File: src/rtl/clock_mon_pkg.sv
// Shared types and helpers for the clock_mon frequency/lock monitor.
package clock_mon_pkg;

    typedef enum logic [1:0] {
        ST_IDLE   = 2'd0,
        ST_SYNC   = 2'd1,
        ST_TRACK  = 2'd2,
        ST_LOCKED = 2'd3
    } state_t;

    // |period - nominal| <= tol, computed without wrapping the subtraction
    function automatic logic period_ok(input logic [31:0] period,
                                       input logic [31:0] nominal,
                                       input logic [31:0] tol);
        logic [31:0] diff;
        diff = (period >= nominal) ? (period - nominal) : (nominal - period);
        return diff <= tol;
    endfunction

endpackage

File: src/rtl/clock_mon_edge_sync.sv
// Synchronizer and registered rising-edge pulse for the monitored clock.
// CLOCK_MON_DEGLITCH_EN: accept an edge only after two consecutive high samples.
module clock_mon_edge_sync (
    input  logic i_clk50mhz,
    input  logic i_rst_n,
    input  logic i_clk_mon,
    output logic o_edge
);

    logic sync_p0;
    logic sync_p1;
    logic hist_p2;
`ifdef CLOCK_MON_DEGLITCH_EN
    logic hist_p3;
`endif

    always_ff @(posedge i_clk50mhz or negedge i_rst_n) begin
        if (!i_rst_n) begin
            sync_p0 <= 1'b0;
            sync_p1 <= 1'b0;
            hist_p2 <= 1'b0;
`ifdef CLOCK_MON_DEGLITCH_EN
            hist_p3 <= 1'b0;
`endif
            o_edge  <= 1'b0;
        end else begin
            // synchronizer -> history -> registered edge pulse
            sync_p0 <= i_clk_mon;
            sync_p1 <= sync_p0;
            hist_p2 <= sync_p1;
`ifdef CLOCK_MON_DEGLITCH_EN
            hist_p3 <= hist_p2;
            o_edge  <= sync_p1 & hist_p2 & ~hist_p3;
`else
            o_edge  <= sync_p1 & ~hist_p2;
`endif
        end
    end

endmodule

File: src/rtl/clock_mon.sv
// Period/lock monitor for a slow asynchronous clock, measured in i_clk50mhz cycles.
// Optional macro CLOCK_MON_DEGLITCH_EN enables single-cycle glitch rejection in the edge detector.
module clock_mon
    import clock_mon_pkg::*;
#(
    parameter int P_NOMINAL  = 10,
    parameter int P_TOL      = 1,
    parameter int P_LOCK_CNT = 4,
    parameter int P_TIMEOUT  = 32,
    parameter int P_CW       = 8
) (
    input  logic            i_clk50mhz,
    input  logic            i_rst_n,
    input  logic            i_clk_mon,
    input  logic            i_enable,
    input  logic            i_clear,
    output logic [P_CW-1:0] o_period,
    output logic            o_period_valid,
    output logic            o_locked,
    output logic            o_lost
);

    localparam logic [P_CW-1:0] TIMEOUT_C = P_CW'(P_TIMEOUT);
    localparam logic [P_CW-1:0] LOCK_C    = P_CW'(P_LOCK_CNT);

    function automatic logic [P_CW-1:0] sat_inc(input logic [P_CW-1:0] v);
        return (&v) ? v : v + 1'b1;
    endfunction

    logic            edge_p3;
    state_t          state, state_nxt;
    logic [P_CW-1:0] r_cnt, cnt_nxt;
    logic [P_CW-1:0] good_cnt, good_nxt;
    logic [P_CW-1:0] period_meas;
    logic            in_tol;
    logic            upd;
    logic            lost_set;

    clock_mon_edge_sync u_edge_sync (
        .i_clk50mhz (i_clk50mhz),
        .i_rst_n    (i_rst_n),
        .i_clk_mon  (i_clk_mon),
        .o_edge     (edge_p3)
    );

    assign period_meas = sat_inc(r_cnt);
    assign in_tol      = period_ok(32'(period_meas), 32'(P_NOMINAL), 32'(P_TOL));
    assign o_locked    = (state == ST_LOCKED);

    always_comb begin
        state_nxt = state;
        cnt_nxt   = sat_inc(r_cnt);
        good_nxt  = good_cnt;
        upd       = 1'b0;
        lost_set  = 1'b0;
        if (!i_enable) begin
            state_nxt = ST_IDLE;
            cnt_nxt   = '0;
            good_nxt  = '0;
        end else begin
            case (state)
                ST_IDLE: begin
                    cnt_nxt   = '0;
                    good_nxt  = '0;
                    state_nxt = ST_SYNC;
                end
                ST_SYNC: begin
                    // first edge only aligns the counter; that period is partial
                    if (edge_p3) begin
                        cnt_nxt   = '0;
                        good_nxt  = '0;
                        state_nxt = ST_TRACK;
                    end
                end
                ST_TRACK: begin
                    if (edge_p3) begin
                        cnt_nxt = '0;
                        upd     = 1'b1;
                        if (in_tol) begin
                            good_nxt = good_cnt + 1'b1;
                            if (good_cnt + 1'b1 >= LOCK_C) state_nxt = ST_LOCKED;
                        end else begin
                            good_nxt = '0;
                        end
                    end else if (r_cnt >= TIMEOUT_C) begin
                        good_nxt  = '0;
                        state_nxt = ST_SYNC;
                    end
                end
                ST_LOCKED: begin
                    if (edge_p3) begin
                        cnt_nxt = '0;
                        upd     = 1'b1;
                        if (!in_tol) begin
                            good_nxt  = '0;
                            lost_set  = 1'b1;
                            state_nxt = ST_TRACK;
                        end
                    end else if (r_cnt >= TIMEOUT_C) begin
                        good_nxt  = '0;
                        lost_set  = 1'b1;
                        state_nxt = ST_SYNC;
                    end
                end
                default: state_nxt = ST_IDLE;
            endcase
        end
    end

    always_ff @(posedge i_clk50mhz or negedge i_rst_n) begin
        if (!i_rst_n) begin
            state          <= ST_IDLE;
            r_cnt          <= '0;
            good_cnt       <= '0;
            o_period       <= '0;
            o_period_valid <= 1'b0;
            o_lost         <= 1'b0;
        end else begin
            state          <= state_nxt;
            r_cnt          <= cnt_nxt;
            good_cnt       <= good_nxt;
            o_period_valid <= upd;
            if (upd) o_period <= period_meas;
            // a set in the same cycle as a clear takes priority
            o_lost         <= lost_set | (o_lost & ~i_clear);
        end
    end

endmodule

File: config.mk
export PLATFORM = asap7
export DESIGN_NAME = clock_mon
export DESIGN_NICKNAME = d
export VERILOG_FILES = /design/src/rtl/clock_mon_pkg.sv /design/src/rtl/clock_mon_edge_sync.sv /design/src/rtl/clock_mon.sv
export SDC_FILE = /design/constraint.sdc
export NUM_CORES = 1
export LEC_CHECK = 0
export BUFFER_PORTS_ARGS = -buffer_cell BUFx4_ASAP7_75t_R
export CAP_MARGIN = 20
export CORE_UTILIZATION = 50
export CORNER = BC
export CTS_BUF_LIST = BUFx4_ASAP7_75t_R
export CTS_CLUSTER_SIZE = 12
export DETAILED_ROUTE_END_ITERATION = 10
export HOLD_SLACK_MARGIN = 6.0
export PLACE_DENSITY = 0.73
export SLEW_MARGIN = 40
export SYNTH_ARGS = -nofsm -noshare
export SYNTH_HDL_FRONTEND = slang
export SYNTH_SLANG_ARGS = --single-unit
export TNS_END_PERCENT = 50
File: constraint.sdc
# times in ps, capacitances in fF
create_clock -name i_clk50mhz -period 170 [get_ports i_clk50mhz]
set_input_delay 8.5 -clock i_clk50mhz [delete_from_list [all_inputs] [get_ports i_clk50mhz]]
set_output_delay 8.5 -clock i_clk50mhz [all_outputs]
set_load 0.5 [all_outputs]
# Yosys cells after proc, flatten, opt, wreduce, memory -nomap -nowiden
# Index checks and enable logic that the tools add are counted.
[totals] mem_count=0 wordCells=66 latchBits=0 ff_bits=32 mem_bits_rw=0 mem_bits_ro=0 output_inout_bits=11 in_bits=5
[classes] order_cmp=4 reduce_logical=6 n_shift=0 eq_ne=7 bitwise=5 mux=30 multipliers=0 div=0 add_sub_neg=4
[ops] op="8-bit 2-to-1 mux" count=10
[ops] op="32-bit by 1-bit <= comparator with 1-bit output, second input constant" count=1
[ops] op="32-bit 2-to-1 mux" count=1
[ops] op="8-bit case mux with 4 select lines" count=1
[ops] op="8-bit by 1-bit adder with 8-bit output, second input constant" count=2
[ops] op="2-bit 2-to-1 mux" count=8
[ops] op="8-bit case mux with 2 select lines" count=1
[ops] op="4-bit inequality test, second input constant" count=3
[ops] op="4-bit by 8-bit subtractor with 9-bit output, first input constant" count=1
[ops] op="8-bit by 4-bit subtractor with 9-bit output, second input constant" count=1
[ops] op="8-bit by 3-bit >= comparator with 1-bit output, second input constant" count=1
[ops] op="8-bit by 4-bit >= comparator with 1-bit output, second input constant" count=1
[ops] op="8-bit by 6-bit >= comparator with 1-bit output, second input constant" count=1
[ops] op="1-bit 2-to-1 mux" count=8
[ops] op="2-bit case mux with 4 select lines" count=1
[ops] op="8-bit AND reduction" count=1
[ops] op="2-bit equality test, second input constant" count=2
[ops] op="4-bit AND reduction" count=1
[ops] op="3-bit by 2-bit inequality test with 1-bit output, second input constant" count=1
[ops] op="3-bit OR reduction" count=1
[ops] op="1-bit AND" count=2
[ops] op="2-bit by 1-bit equality test with 1-bit output, second input constant" count=1
[ops] op="2-bit logical NOT" count=1
[ops] op="1-bit NOT" count=2
[ops] op="3 further kinds" count=3

# Logic depth before layout (Yosys ltp)
# Gate-level depths: netlist of the first run.
[logic_depth] ltp_word=10 ltp_mapped=6 depth_no_buf=5

# Hierarchy
# Synthesis of the first run repeated with hierarchy kept, for this count alone.
[hier_totals] cells_unflattened=182 area_unflattened_um2=25.398
[modules_own_cells] module="clock_mon" area_per_inst_um2=23.532 cells_each=173 instances=1 seq_area_each_um2=10.614
[modules_own_cells] module="clock_mon_edge_sync" area_per_inst_um2=1.866 cells_each=9 instances=1 seq_area_each_um2=1.516

# Worst setup path after synthesis of the first run
# Ideal clock, no wire load.
[synth_path] path_type="flip-flop to flip-flop" startpoint="register r_cnt[7]" endpoint="register good_cnt[7]" t_required_ps=155.2 path_buffers=0 stages_incl_launch_ff=6 setup_slack_ps=-17.8 setup_time_ps=14.8 arrival_time_ps=173.0 synth_period_minus_slack_ps=187.8 cell_sequence="DFFASRHQNx1 AND3x4 AND5x1 AO21x2 AO32x1 AO32x2"
[synth_via] elab_chain_cells=9 elab_cells_between_ends=17 cone_classes="add/sub: 3; order compare: 3; eq/ne: 1; mux: 8; reduce/logical: 2"
[synth_lines] element="start, declared" line_no="clock_mon.sv:32" rtl="logic [P_CW-1:0] r_cnt, cnt_nxt;"
[synth_lines] element="start signal, assigned" line_no="clock_mon.sv:120" rtl="r_cnt <= cnt_nxt;"
[synth_lines] element="8-bit by 1-bit adder with 8-bit output / 8-bit AND reduction (equally long branches)" line_no="clock_mon.sv:27" rtl="return (&v) ? v : v + 1'b1;"
[synth_lines] element="8-bit 2-to-1 mux" line_no="clock_mon.sv:27"
[synth_lines] element="4-bit by 8-bit subtractor with 9-bit output (tied with other cells)" line_no="clock_mon_pkg.sv:16" rtl="diff = (period >= nominal) ? (period - nominal) : (nominal - period);"
[synth_lines] element="32-bit 2-to-1 mux" line_no="clock_mon_pkg.sv:16"
[synth_lines] element="32-bit by 1-bit <= comparator with 1-bit output" line_no="clock_mon_pkg.sv:17" rtl="return diff <= tol;"
[synth_lines] element="8-bit 2-to-1 mux" line_no="clock_mon.sv:79" rtl="if (in_tol) begin"
[synth_lines] element="8-bit 2-to-1 mux" line_no="clock_mon.sv:76" rtl="if (edge_p3) begin"
[synth_lines] element="8-bit case mux with 4 select lines" line_no="clock_mon.sv:61" rtl="case (state)"
[synth_lines] element="8-bit 2-to-1 mux" line_no="clock_mon.sv:56" rtl="if (!i_enable) begin"
[synth_lines] element="end signal, assigned" line_no="clock_mon.sv:121" rtl="good_cnt <= good_nxt;"
[synth_lines] element="end, declared" line_no="clock_mon.sv:33" rtl="logic [P_CW-1:0] good_cnt, good_nxt;"
# Several ways; a longest one is shown, not always the timed one.
# A chain may end at the register's enable or synchronous reset.

# Worst setup path in the final report of the first run
[layout_path] startpoint="register r_cnt[1]" endpoint="register o_period[4]"
[layout_via] elab_chain_cells=2 elab_cells_between_ends=3 cone_classes="add/sub: 1; mux: 1; reduce/logical: 1"
[layout_lines] element="8-bit by 1-bit adder with 8-bit output / 8-bit AND reduction (equally long branches)" line_no="clock_mon.sv:27"
[layout_lines] element="8-bit 2-to-1 mux (*)" line_no="clock_mon.sv:27"
[layout_lines] element="end signal, assigned" line_no="clock_mon.sv:123" rtl="if (upd) o_period <= period_meas;"
[layout_lines] element="end, declared" line_no="clock_mon.sv:17" rtl="output logic [P_CW-1:0] o_period,"
# Every way passes the cells marked *; elsewhere a longest branch is shown, timed or not.

==> qor.log, run 1 <==
INFO  logic_synthesis synth-main-ff-cell=DFFASRHQNx1
INFO  hold_path      min_path_type=in -> async
INFO  timing         timing.slew.headroom=66.0%
INFO  timing         final_hold_viol_count=0
INFO  global_routing first_global_vias=1831
INFO  pwr            cell_internal_pwr=0.000407W
INFO  pwr            cellPowerDensity=17500nW/um2
INFO  critical_path  path_depth_of_the_worst_reg2reg_path=5
INFO  pwr            ir_drop=4.42mV
INFO  logic_synthesis synthesis.yosys.warnings=1
INFO  routing        dr.pass1.iters=3
INFO  timing         max_slew.worst_pin.slew=109ps
INFO  logic_synthesis netlist_instances=174
INFO  final_layout   antenna-diode-count=0
INFO  cts            cts_tree=built
INFO  pwr            p_leak=17.9nW
INFO  cts            clock-sinks=32
INFO  cts            worst_setup_hold_path_clk_slew=14ps
INFO  pwr            seqPwrFrac=40.9%
INFO  cts            ctsRootBufferMaster=BUFx4
INFO  routing        postRouteWirelength=485um
INFO  critical_path  setup.worst_path.end_class=flop
INFO  logic_synthesis ys_ff_latch=32
INFO  final_layout   layout.nets=257
INFO  global_routing grt_util_m3=16.7%
INFO  status         failed_checks=setup timing
INFO  global_routing globalRoutem4Util=2.72%
INFO  timing         grt_setup_unrepaired=yes
INFO  critical_path  critPathLaunchType=flop
INFO  timing         whs=7.49ps
INFO  pwr            power.clock.fraction=30.6%
INFO  routing        drtAntennaViolNets=0
INFO  logic_synthesis netlist-cell-type-count=35
INFO  global_routing grt_max_degree=33
INFO  timing         setup-tns-final=-87.7ps
INFO  final_layout   area_growth=30.5%
INFO  placement      port_buffers=15
INFO  timing         finalClockSkew=1.62ps
INFO  placement      numPlacedInstances=287
INFO  routing        post_drt_wl_per_cell=1.60um
INFO  timing         maximum_clock_rate=5.57GHz
INFO  critical_path  worst-path-max-fanout=7
INFO  global_routing gr-total-overflow=0
INFO  logic_synthesis post_synth_instance_area=25.3um2
INFO  cts            clk-insertion-delay-late=40ps
INFO  run            max-cap-violations=0
INFO  critical_path  path_cells=OR4x2 -> OR3x2 -> NOR3x2 -> AO21x1 -> OA21x2
INFO  global_routing grt_first_pass_wirelength=809um
INFO  pwr            net-switching-power=0.000171W
INFO  routing        drcViolationCount=0
INFO  cts            tritoncts.num_buffers=5
INFO  cts            cts_buffer_depth=2
INFO  floorplan      chipHeight=9.11um
INFO  final_layout   final_cell_count_no_fill=304
INFO  pwr            power.combinational.fraction=28.5%
INFO  status         status=finished, violations left
INFO  logic_synthesis seq_area_frac_synth=47.9%
INFO  final_layout   post_route_cells_drive_above_1_share=40.1%
INFO  pwr            switching_share=29.6%
INFO  routing        via_count=1918
INFO  floorplan      core=49.7um2
INFO  critical_path  reg2reg_slack=-9ps
INFO  timing         layout_setup_ws=-9.41ps
INFO  final_layout   mostFrequentLayoutCells=32 x DFFASRHQNx1, 32 x TIEHIx1, 27 x INVx1
INFO  routing        via_per_inst=6.31
INFO  routing        drt_iter0_drc=49
INFO  floorplan      floorplan.io_pins=16
INFO  timing         finalCritPeriodShare=106%
INFO  cts            clock_tree.htree_level_count=2
INFO  placement      place.gp.congestion=0.574
INFO  critical_path  r2r_start=r_cnt[1]$_DFF_PN0_
INFO  floorplan      starting_density_of_the_core=51.0%
INFO  timing         final-max-slew-violation-count=0
INFO  floorplan      std_cell_rows=26
INFO  critical_path  timing.critical_path.slowest_stage_cell=DFFASRHQNx1
INFO  global_routing grt-busiest-layer=M2
INFO  placement      dp_hpwl=350um
INFO  timing         finalSetupViolations=19
INFO  pwr            fin_total_pwr=0.000578W
INFO  floorplan      die_x=9.11um
INFO  timing         post-route-min-period=179ps
INFO  critical_path  critical_path_class=reg -> reg
INFO  global_routing groute.usage.overall=8.05%
INFO  logic_synthesis avgSynthCellArea=0.145um2
INFO  logic_synthesis synth-async-reset-ratio=100%
INFO  final_layout   finalCoreUtilization=66.5%
INFO  global_routing grt_util_m2=17.5%
INFO  critical_path  critPathArrivalTime=206ps
INFO  critical_path  critPathMaxStageDelay=47ps
INFO  critical_path  worstPathRequired=197ps
INFO  floorplan      design.die.area=83.1um2
INFO  critical_path  crit-reg2reg-capture=o_period[4]$_DFFE_PN0P_
==> power groups by stage <==
stage | combinational, W | clock [W] | sequential, W
after CTS | 0.000165 | 0.000179 | 0.000237
final | 0.000165 | 0.000177 | 0.000236
after floorplan | 0.000102 | 0 | 0.000239
after global routing | 0.000172 | 0.000187 | 0.000237
after global placement | 0.000159 | 0 | 0.000241
after detailed placement | 0.000160 | 0 | 0.000241
==> critical path: cells and delay by family, from the launching register on <==
family,cells,cell delay (ps)
compound gates,2,33
flops,1,47
simple gates,3,85
==> cell usage after synthesis (all sizes together), types with 4 or more instances <==
cell / n / share of area [%]
DFFASRHQN: 32 / 48
INV: 28 / 4.9
AND3: 14 / 5.3
AND2: 13 / 5.0
AO21: 13 / 4.7
AO32: 9 / 4.2
OA21: 8 / 3.2
OR3: 8 / 2.9
BUF: 7 / 2.4
AO221: 5 / 2.9
NAND2: 5 / 2.0
AND5: 4 / 1.8
OA211: 4 / 1.8
OR2: 4 / 1.4
OR4: 4 / 1.7
==> state kept, by name (all words and copies together) (netlist names) <==
signal,flops
good_cnt,8
u_edge_sync.sync_p0,1
o_period_valid,1
r_cnt,8
state,2
o_lost,1
u_edge_sync.o_edge,1
u_edge_sync.hist_p2,1
u_edge_sync.sync_p1,1
o_period,8
==> cell families after synthesis <==
group                     Yosys count  share of synthesized area [%]
xor gates and xnor gates            2                           1.27
DFF                                32                           47.9
buffers and inverters              35                           7.26
other                               1                          0.173
AOI/OAI and AO/OA                  44                           19.1
and+or+nand+nor                    60                           24.3
==> per-stage QoR <==
step                      worst slack, ps  area (um2)
after detailed placement            -4.41        31.6
after global routing                -13.1        33.0
after global placement              -1.51        31.6
after CTS                           -7.34        33.0
after floorplan                     -16.3        27.1
final                               -9.41        33.0
==> layer usage <==
| layer | share of wire (%) | vias up | wire length (um) |
|---|---|---|---|
| M7 | 0 | - | 0 |
| M6 | 0 | 0 | 0 |
| M5 | 2.3 | 0 | 11 |
| M4 | 11 | 14 | 51 |
| M3 | 53 | 134 | 256 |
| M2 | 34 | 1037 | 166 |
| M1 | - | 733 | - |
==> worst max path at each step <==
| stage | from | to | slack, ps |
|---|---|---|---|
| floorplan | r_cnt[2]$_DFF_PN0_ | o_period[3]$_DFFE_PN0P_ | -16 |
| global placement | r_cnt[1]$_DFF_PN0_ | o_period[3]$_DFFE_PN0P_ | -2 |
| detailed placement | r_cnt[0]$_DFF_PN0_ | o_period[3]$_DFFE_PN0P_ | -4 |
| CTS | r_cnt[0]$_DFF_PN0_ | o_period[3]$_DFFE_PN0P_ | -7 |
| global route | r_cnt[1]$_DFF_PN0_ | o_period[4]$_DFFE_PN0P_ | -13 |
| finish | r_cnt[1]$_DFF_PN0_ | o_period[4]$_DFFE_PN0P_ | -9 |
==> final cells by class <==
| type | instances | area [um2] |
|---|---|---|
| Clock inverter | 1 | 0.0583 |
| Inverter | 28 | 1.24 |
| Fill cell | 285 | 16.6 |
| Multi-Input combinational cell | 106 | 11.8 |
| Timing Repair Buffer | 47 | 4.30 |
| Sequential cell | 32 | 12.1 |
| Tie cell | 32 | 1.40 |
| Clock buffer | 6 | 0.612 |
| Tap cell | 52 | 1.52 |
==> timing repair <==
| item | in CTS | in global routing |
|---|---|---|
| endpoints found under the setup margin | 18 | 20 |
| hold buffers | 8 | 0 |
| pin swaps | 9 | 5 |
| setup buffers | 2 | 0 |
| gates resized for setup | 1 | 0 |
| hold endpoints to repair | 35 | 0 |
Power figures use the tool's default switching activity.
==> inputs of run 2 (changes only) <==
Settings changed: BUFFER_PORTS_ARGS -buffer_cell BUFx4_ASAP7_75t_R to -buffer_cell BUFx2_ASAP7_75t_R, CORE_UTILIZATION 50 to 30, PLACE_DENSITY 0.73 to unset.
==> run 2 against run 1 <==
  * The run still ends with setup timing unresolved
  * Critical path depth unchanged
  * First-iteration DRC count unchanged
  * Final cell count increased by 6.6%
  * Worst setup slack improved by 1.5 ps
  * Core utilization decreased by 25 points
  * Sequential cell count unchanged
  * Wire length increased by 1.6%
  * Non-clock buffer count increased by 5
==> qor.log, run 2 (synthesis gave the netlist of run 1 again) <==
INFO  status         status=finished, violations left
INFO  status         failed_checks=setup timing
INFO  floorplan      design.die.area=125um2 [+51%]
INFO  routing        post_drt_wl_per_cell=1.52um [-4.6%]
INFO  pwr            cellPowerDensity=17400nW/um2 [-0.42%]
INFO  final_layout   antenna-diode-count=0 [unchanged]
INFO  timing         finalSetupViolations=19 [unchanged]
INFO  cts            cts_tree=built
INFO  floorplan      chipHeight=11.2um [+23%]
INFO  routing        dr.pass1.iters=3 [unchanged]
INFO  global_routing groute.usage.overall=5.22% [-2.8 points]
INFO  critical_path  critPathArrivalTime=206ps [about the same]
INFO  final_layout   cell_area_after_layout=33.4um2 [+1.1%]
INFO  timing         setup-tns-final=-73.3ps [+14.4 ps]
INFO  placement      port_buffers=15 [unchanged]
INFO  floorplan      core=81.3um2 [+64%]
INFO  global_routing grt_first_pass_wirelength=827um [+2.2%]
INFO  timing         final_hold_viol_count=0 [unchanged]
INFO  pwr            fin_total_pwr=0.000581W [+0.64%]
INFO  final_layout   layout_top_registers=good_cnt x8, o_period x8, r_cnt x8
INFO  pwr            p_leak=17.7nW [-1.2%]
INFO  timing         whs=10.7ps [+3.23 ps]
INFO  global_routing grt_max_degree=33 [unchanged]
INFO  global_routing gr-total-overflow=0 [unchanged]
INFO  routing        drt_iter0_drc=49 [unchanged]
INFO  timing         final-max-slew-violation-count=0 [unchanged]
INFO  floorplan      die_x=11.2um [+23%]
INFO  placement      cell_area_after_placement=31.6um2 [unchanged]
INFO  timing         layout_setup_ws=-7.93ps [+1.48 ps]
INFO  routing        postRouteWirelength=493um [+1.6%]
INFO  timing         max_slew.worst_pin.slew=118ps [+8.90 ps]
INFO  pwr            ir_drop=3.46mV [-22%]
INFO  timing         finalClockSkew=2.37ps [+0.747 ps]
INFO  cts            ctsRootBufferMaster=BUFx4
INFO  routing        drcViolationCount=0 [unchanged]
INFO  critical_path  worstPathRequired=198ps [about the same]
INFO  timing         maximum_clock_rate=5.62GHz [+0.83%]
INFO  cts            clock-sinks=32 [unchanged]
INFO  critical_path  critPathLaunchType=flop
INFO  routing        drtAntennaViolNets=0 [unchanged]
INFO  cts            tritoncts.num_buffers=5 [unchanged]
INFO  critical_path  setup.worst_path.end_class=flop
INFO  critical_path  reg2reg_slack=-8ps [about the same]
INFO  critical_path  worst-path-max-fanout=7 [unchanged]
INFO  final_layout   area_growth=31.9%
INFO  routing        via_per_inst=5.83 [-7.6%]
INFO  timing         timing.slew.headroom=63.2% [-2.8 points]
INFO  cts            clock_tree.htree_level_count=2 [unchanged]
INFO  final_layout   mostFrequentLayoutCells=32 x DFFASRHQNx1, 32 x TIEHIx1, 27 x INVx1
INFO  critical_path  critical_path_class=reg -> reg
INFO  timing         grt_setup_unrepaired=yes
INFO  timing         finalCritPeriodShare=105% [-0.87 points]
INFO  critical_path  r2r_start=r_cnt[0]$_DFF_PN0_
INFO  critical_path  timing.critical_path.slowest_stage_cell=DFFASRHQNx1
INFO  cts            cts_buffer_depth=2 [unchanged]
INFO  final_layout   post_route_cells_drive_above_1_share=41.5% [+1.4 points]
INFO  critical_path  path_cells=OR4x2 -> OR3x2 -> NOR3x2 -> AO21x1 -> OA21x2
INFO  timing         post-route-min-period=178ps [-1.48 ps]
INFO  routing        via_count=1889 [-1.5%]
INFO  cts            worst_setup_hold_path_clk_slew=16ps [+2 ps]
INFO  run            max-cap-violations=0 [unchanged]
INFO  critical_path  path_depth_of_the_worst_reg2reg_path=5 [unchanged]
INFO  floorplan      floorplan.io_pins=16 [unchanged]
INFO  cts            postCtsResizedCells=0 [-1]
INFO  placement      dp_hpwl=349um [-0.31%]
INFO  final_layout   layout.nets=262 [+1.9%]
INFO  placement      place.gp.congestion=0.532 [-7.3%]
INFO  floorplan      std_cell_rows=33 [+27%]
INFO  global_routing first_global_vias=1820 [-0.60%]
INFO  cts            clk-insertion-delay-late=41ps [about the same]
INFO  critical_path  crit-reg2reg-capture=o_period[4]$_DFFE_PN0P_
INFO  critical_path  critPathMaxStageDelay=47ps [about the same]
INFO  floorplan      starting_density_of_the_core=31.1% [-20 points]
INFO  hold_path      min_path_type=in -> async
run 2: how the worst max path moves through the flow:
stage,startpoint,end,cells past startpoint
global placement,r_cnt[3]$_DFF_PN0_,o_period[1]$_DFFE_PN0P_,5
global route,r_cnt[0]$_DFF_PN0_,o_period[4]$_DFFE_PN0P_,5
CTS,r_cnt[0]$_DFF_PN0_,o_period[4]$_DFFE_PN0P_,5
finish,r_cnt[0]$_DFF_PN0_,o_period[4]$_DFFE_PN0P_,5
detailed placement,r_cnt[3]$_DFF_PN0_,o_period[1]$_DFFE_PN0P_,5
floorplan,r_cnt[2]$_DFF_PN0_,o_period[3]$_DFFE_PN0P_,5
run 2: critical path: cells and delay by family, from the launching register on:
kind,cells,cell delay [ps]
AND/OR/NAND/NOR,3,83
AO/OA/AOI/OAI,2,33
flip-flops,1,47
run 2: cell type report:
cell class                      instances  area [um2]
Clock inverter                          2       0.131
Inverter                               28        1.24
Tap cell                               66        1.92
Multi-Input combinational cell        106        11.8
Timing Repair Buffer                   52        4.17
Fill cell                             427        47.9
Tie cell                               32        1.40
Sequential cell                        32        12.1
Clock buffer                            6       0.612
run 2: metal layers:
| metal | vias up | routed length, um | share of wire [%] | global-route usage (%) |
|---|---|---|---|---|
| M1 | 744 | - | - | - |
| M2 | 1049 | 204 | 41 | 11.9 |
| M3 | 81 | 235 | 48 | 9.90 |
| M4 | 15 | 36 | 7.3 | 1.85 |
| M5 | 0 | 16 | 3.2 | 1.96 |
| M6 | 0 | 0 | 0 | 0 |
| M7 | - | 0 | 0 | 0 |
run 2: per-stage QoR:
stage / std cells / util [%] / setup slack, ps
2_1_floorplan: 205 / - / -16.3
3_3_place_gp: 302 / 38.8 / -6.15
3_5_place_dp: 302 / 38.8 / -7.32
4_1_cts: 323 / 41.0 / -7.07
5_1_grt: 324 / 41.1 / -13.8
6_report: 324 / 41.1 / -7.93
run 2: power breakdown:
part | switching (W) | internal (W) | leakage (nW)
logic | 0.0000690 | 0.0000837 | 13.8
clock network | 0.000104 | 0.0000891 | 0.538
registers | 0.0000118 | 0.000224 | 3.37
total | 0.000184 | 0.000397 | 17.7
run 2: repair_timing:
| action | in CTS | in global routing |
|---|---|---|
| hold endpoints to repair | 35 | 3 |
| cloned | 0 | 0 |
| setup buffers | 3 | 0 |
| pin swaps | 8 | 3 |
| setup endpoints to repair | 19 | 20 |
| hold buffers | 10 | 1 |
==> inputs of run 3 (changes only) <==
Settings changed: TNS_END_PERCENT 50 to unset.
==> run 3 against run 2 <==
  * The run still ends with setup timing unresolved
  * Fmax about the same
  * Combinational power about the same
  * Register-to-register slack about the same
  * First-iteration DRC count decreased by 55%
  * Clock power about the same
  * Worst hold slack got worse by 7.3 ps
  * Critical path type unchanged
  * Critical endpoint is now o_period[3]$_DFFE_PN0P_
  * Highest routed layer unchanged
==> qor.log, run 3 (synthesis gave the netlist of run 1 again) <==
INFO  timing         finalSetupViolations=19 [unchanged]
INFO  timing         grt_setup_unrepaired=yes
INFO  critical_path  setup.worst_path.end_class=flop
INFO  global_routing grt_util_m3=10.5% [+0.65 points]
INFO  routing        drcViolationCount=0 [unchanged]
INFO  cts            cts_buffer_depth=2 [unchanged]
INFO  timing         layout_setup_ws=-7.87ps [+0.0627 ps]
INFO  routing        via_per_inst=5.91 [+1.4%]
INFO  placement      port_buffers=15 [unchanged]
INFO  hold_path      min_path_type=in -> async
INFO  critical_path  critPathArrivalTime=205ps [about the same]
INFO  global_routing first_global_vias=1814 [-0.33%]
INFO  floorplan      chipHeight=11.2um [unchanged]
INFO  critical_path  path_cells=OR4x2 -> OR3x2 -> NOR3x2 -> AO21x1 -> OA21x2
INFO  global_routing grt-busiest-layer=M2
INFO  routing        drtAntennaViolNets=0 [unchanged]
INFO  final_layout   mostFrequentLayoutCells=32 x DFFASRHQNx1, 32 x TIEHIx1, 28 x BUFx3
INFO  cts            clk-insertion-delay-late=41ps [about the same]
INFO  routing        post_drt_wl_per_cell=1.50um [-1.1%]
INFO  critical_path  worst-path-max-fanout=7 [unchanged]
INFO  floorplan      core=81.3um2 [unchanged]
INFO  cts            clock-sinks=32 [unchanged]
INFO  pwr            ir_drop=4.89mV [+41%]
INFO  timing         maximum_clock_rate=5.62GHz [about the same]
INFO  floorplan      starting_density_of_the_core=31.1% [unchanged]
INFO  run            max-cap-violations=0 [unchanged]
INFO  global_routing grt_max_degree=33 [unchanged]
INFO  global_routing grt_first_pass_wirelength=817um [-1.2%]
INFO  timing         max_slew.worst_pin.slew=109ps [-8.85 ps]
INFO  final_layout   fillerInstances=440 [+3.0%]
INFO  timing         final_hold_viol_count=0 [unchanged]
INFO  final_layout   finalCoreUtilization=41.2% [+0.13 points]
INFO  cts            tritoncts.num_buffers=5 [unchanged]
INFO  floorplan      std_cell_rows=33 [unchanged]
INFO  critical_path  critical_path_class=reg -> reg
INFO  routing        drt_iter0_drc=22 [-55%]
INFO  floorplan      die_x=11.2um [unchanged]
INFO  global_routing gr-total-overflow=0 [unchanged]
INFO  global_routing grt_util_m2=10.8% [-1.1 points]
INFO  final_layout   layout.nets=263 [+0.38%]
INFO  routing        postRouteWirelength=489um [-0.81%]
INFO  status         failed_checks=setup timing
INFO  timing         post-route-min-period=178ps [-0.0627 ps]
INFO  critical_path  worstPathRequired=197ps [about the same]
INFO  final_layout   layout_top_registers=good_cnt x8, o_period x8, r_cnt x8
INFO  cts            clock_tree.htree_level_count=2 [unchanged]
INFO  floorplan      design.die.area=125um2 [unchanged]
INFO  global_routing globalRoutem4Util=1.75% [-0.097 points]
INFO  global_routing groute.usage.overall=5.06% [-0.16 points]
INFO  cts            cts_tree=built
INFO  timing         timing.slew.headroom=65.9% [+2.8 points]
INFO  timing         finalCritPeriodShare=105% [about the same]
INFO  pwr            cellPowerDensity=17300nW/um2 [-0.81%]
INFO  pwr            p_leak=17.9nW [+1.3%]
INFO  critical_path  critPathLaunchType=flop
INFO  status         status=finished, violations left
INFO  timing         setup-tns-final=-74.2ps [-0.916 ps]
INFO  final_layout   area_growth=32.3%
INFO  cts            worst_setup_hold_path_clk_slew=16ps [about the same]
INFO  cts            postCtsResizedCells=0 [unchanged]
INFO  critical_path  critPathMaxStageDelay=48ps [about the same]
INFO  routing        via_count=1921 [+1.7%]
INFO  final_layout   post_route_cells_drive_above_1_share=41.7% [+0.23 points]
INFO  floorplan      floorplan.io_pins=16 [unchanged]
INFO  critical_path  reg2reg_slack=-8ps [about the same]
INFO  cts            ctsRootBufferMaster=BUFx4
INFO  critical_path  largest_delay_contributor_family_on_the_critical_path=simple AND/OR/NAND/NOR gates
INFO  placement      dp_hpwl=345um [-1.2%]
INFO  final_layout   antenna-diode-count=0 [unchanged]
INFO  timing         final-max-slew-violation-count=0 [unchanged]
INFO  placement      place.gp.congestion=0.537 [+0.92%]
INFO  critical_path  path_buf_inv=0 [unchanged]
INFO  timing         finalClockSkew=2.49ps [+0.123 ps]
INFO  routing        dr.pass1.iters=3 [unchanged]
INFO  critical_path  timing.critical_path.slowest_stage_cell=DFFASRHQNx1
==> run 3: changes by cell type in the layout (fill, tap and decap cells not counted) <==
cell	previous run	this run
BUFx3	26	28
BUFx2	26	25
==> run 3: worst paths after layout <==
kind,startpoint,end,depth (start not counted)
setup / recovery,r_cnt[3]$_DFF_PN0_,o_period[3]$_DFFE_PN0P_,5
hold / removal,i_rst_n,good_cnt[0]$_DFFE_PN0P_,3
setup reg to reg,r_cnt[3]$_DFF_PN0_,o_period[3]$_DFFE_PN0P_,5
hold reg to reg,u_edge_sync.sync_p0$_DFF_PN0_,u_edge_sync.sync_p1$_DFF_PN0_,1
max in group asynchronous,i_rst_n,r_cnt[6]$_DFF_PN0_,3
min in group i_clk50mhz,i_clk_mon,u_edge_sync.sync_p0$_DFF_PN0_,5
==> run 3: final cells by class <==
class	instances	area [um2]	area share (%)
Timing Repair Buffer	53	4.27	12.8
Multi-Input combinational cell	106	11.8	35.2
Tap cell	66	1.92	5.75
Clock inverter	2	0.131	0.392
Clock buffer	6	0.612	1.83
Tie cell	32	1.40	4.18
Sequential cell	32	12.1	36.2
Inverter	28	1.24	3.70
==> run 3: per-layer routing <==
layer	wire, um	vias to the layer above
M4	38	14
M2	192	1068
M6	0	0
M7	0	-
M5	11	0
M1	-	746
M3	245	93
==> run 3: what timing repair did <==
item,4_1_cts,5_1_grt
hold buffers,10,0
hold endpoints to repair,35,0
pin swaps,9,7
setup buffers,5,1
endpoints found under the setup margin,19,22
==> run 3: worst min-delay path, stage by stage <==
cell and delay (ps):
BUFx2 10, BUFx2 11, BUFx2 43
==> run 3: stage by stage <==
| step | cell area, um2 | total power [W] | hold slack (ps) | setup WS, ps | std cells |
|---|---|---|---|---|---|
| after global routing | 33.5 | 0.000602 | 7.41 | -12.4 | 325 |
| final | 33.5 | 0.000578 | 3.41 | -7.87 | 325 |
| after detailed placement | 31.5 | 0.000387 | 9.81 | -7.83 | 301 |
| after floorplan | 27.1 | 0.000341 | -8.40 | -16.2 | 205 |
| after CTS | 33.4 | 0.000584 | 7.43 | -7.91 | 324 |
| after global placement | 31.5 | 0.000387 | 9.72 | -5.19 | 301 |
==> run 3: report_power, final <==
part	internal (W)	switching [W]	total, W
clock	0.0000891	0.000101	0.000190
sequential	0.000224	0.0000116	0.000236
combinational	0.0000832	0.0000689	0.000152
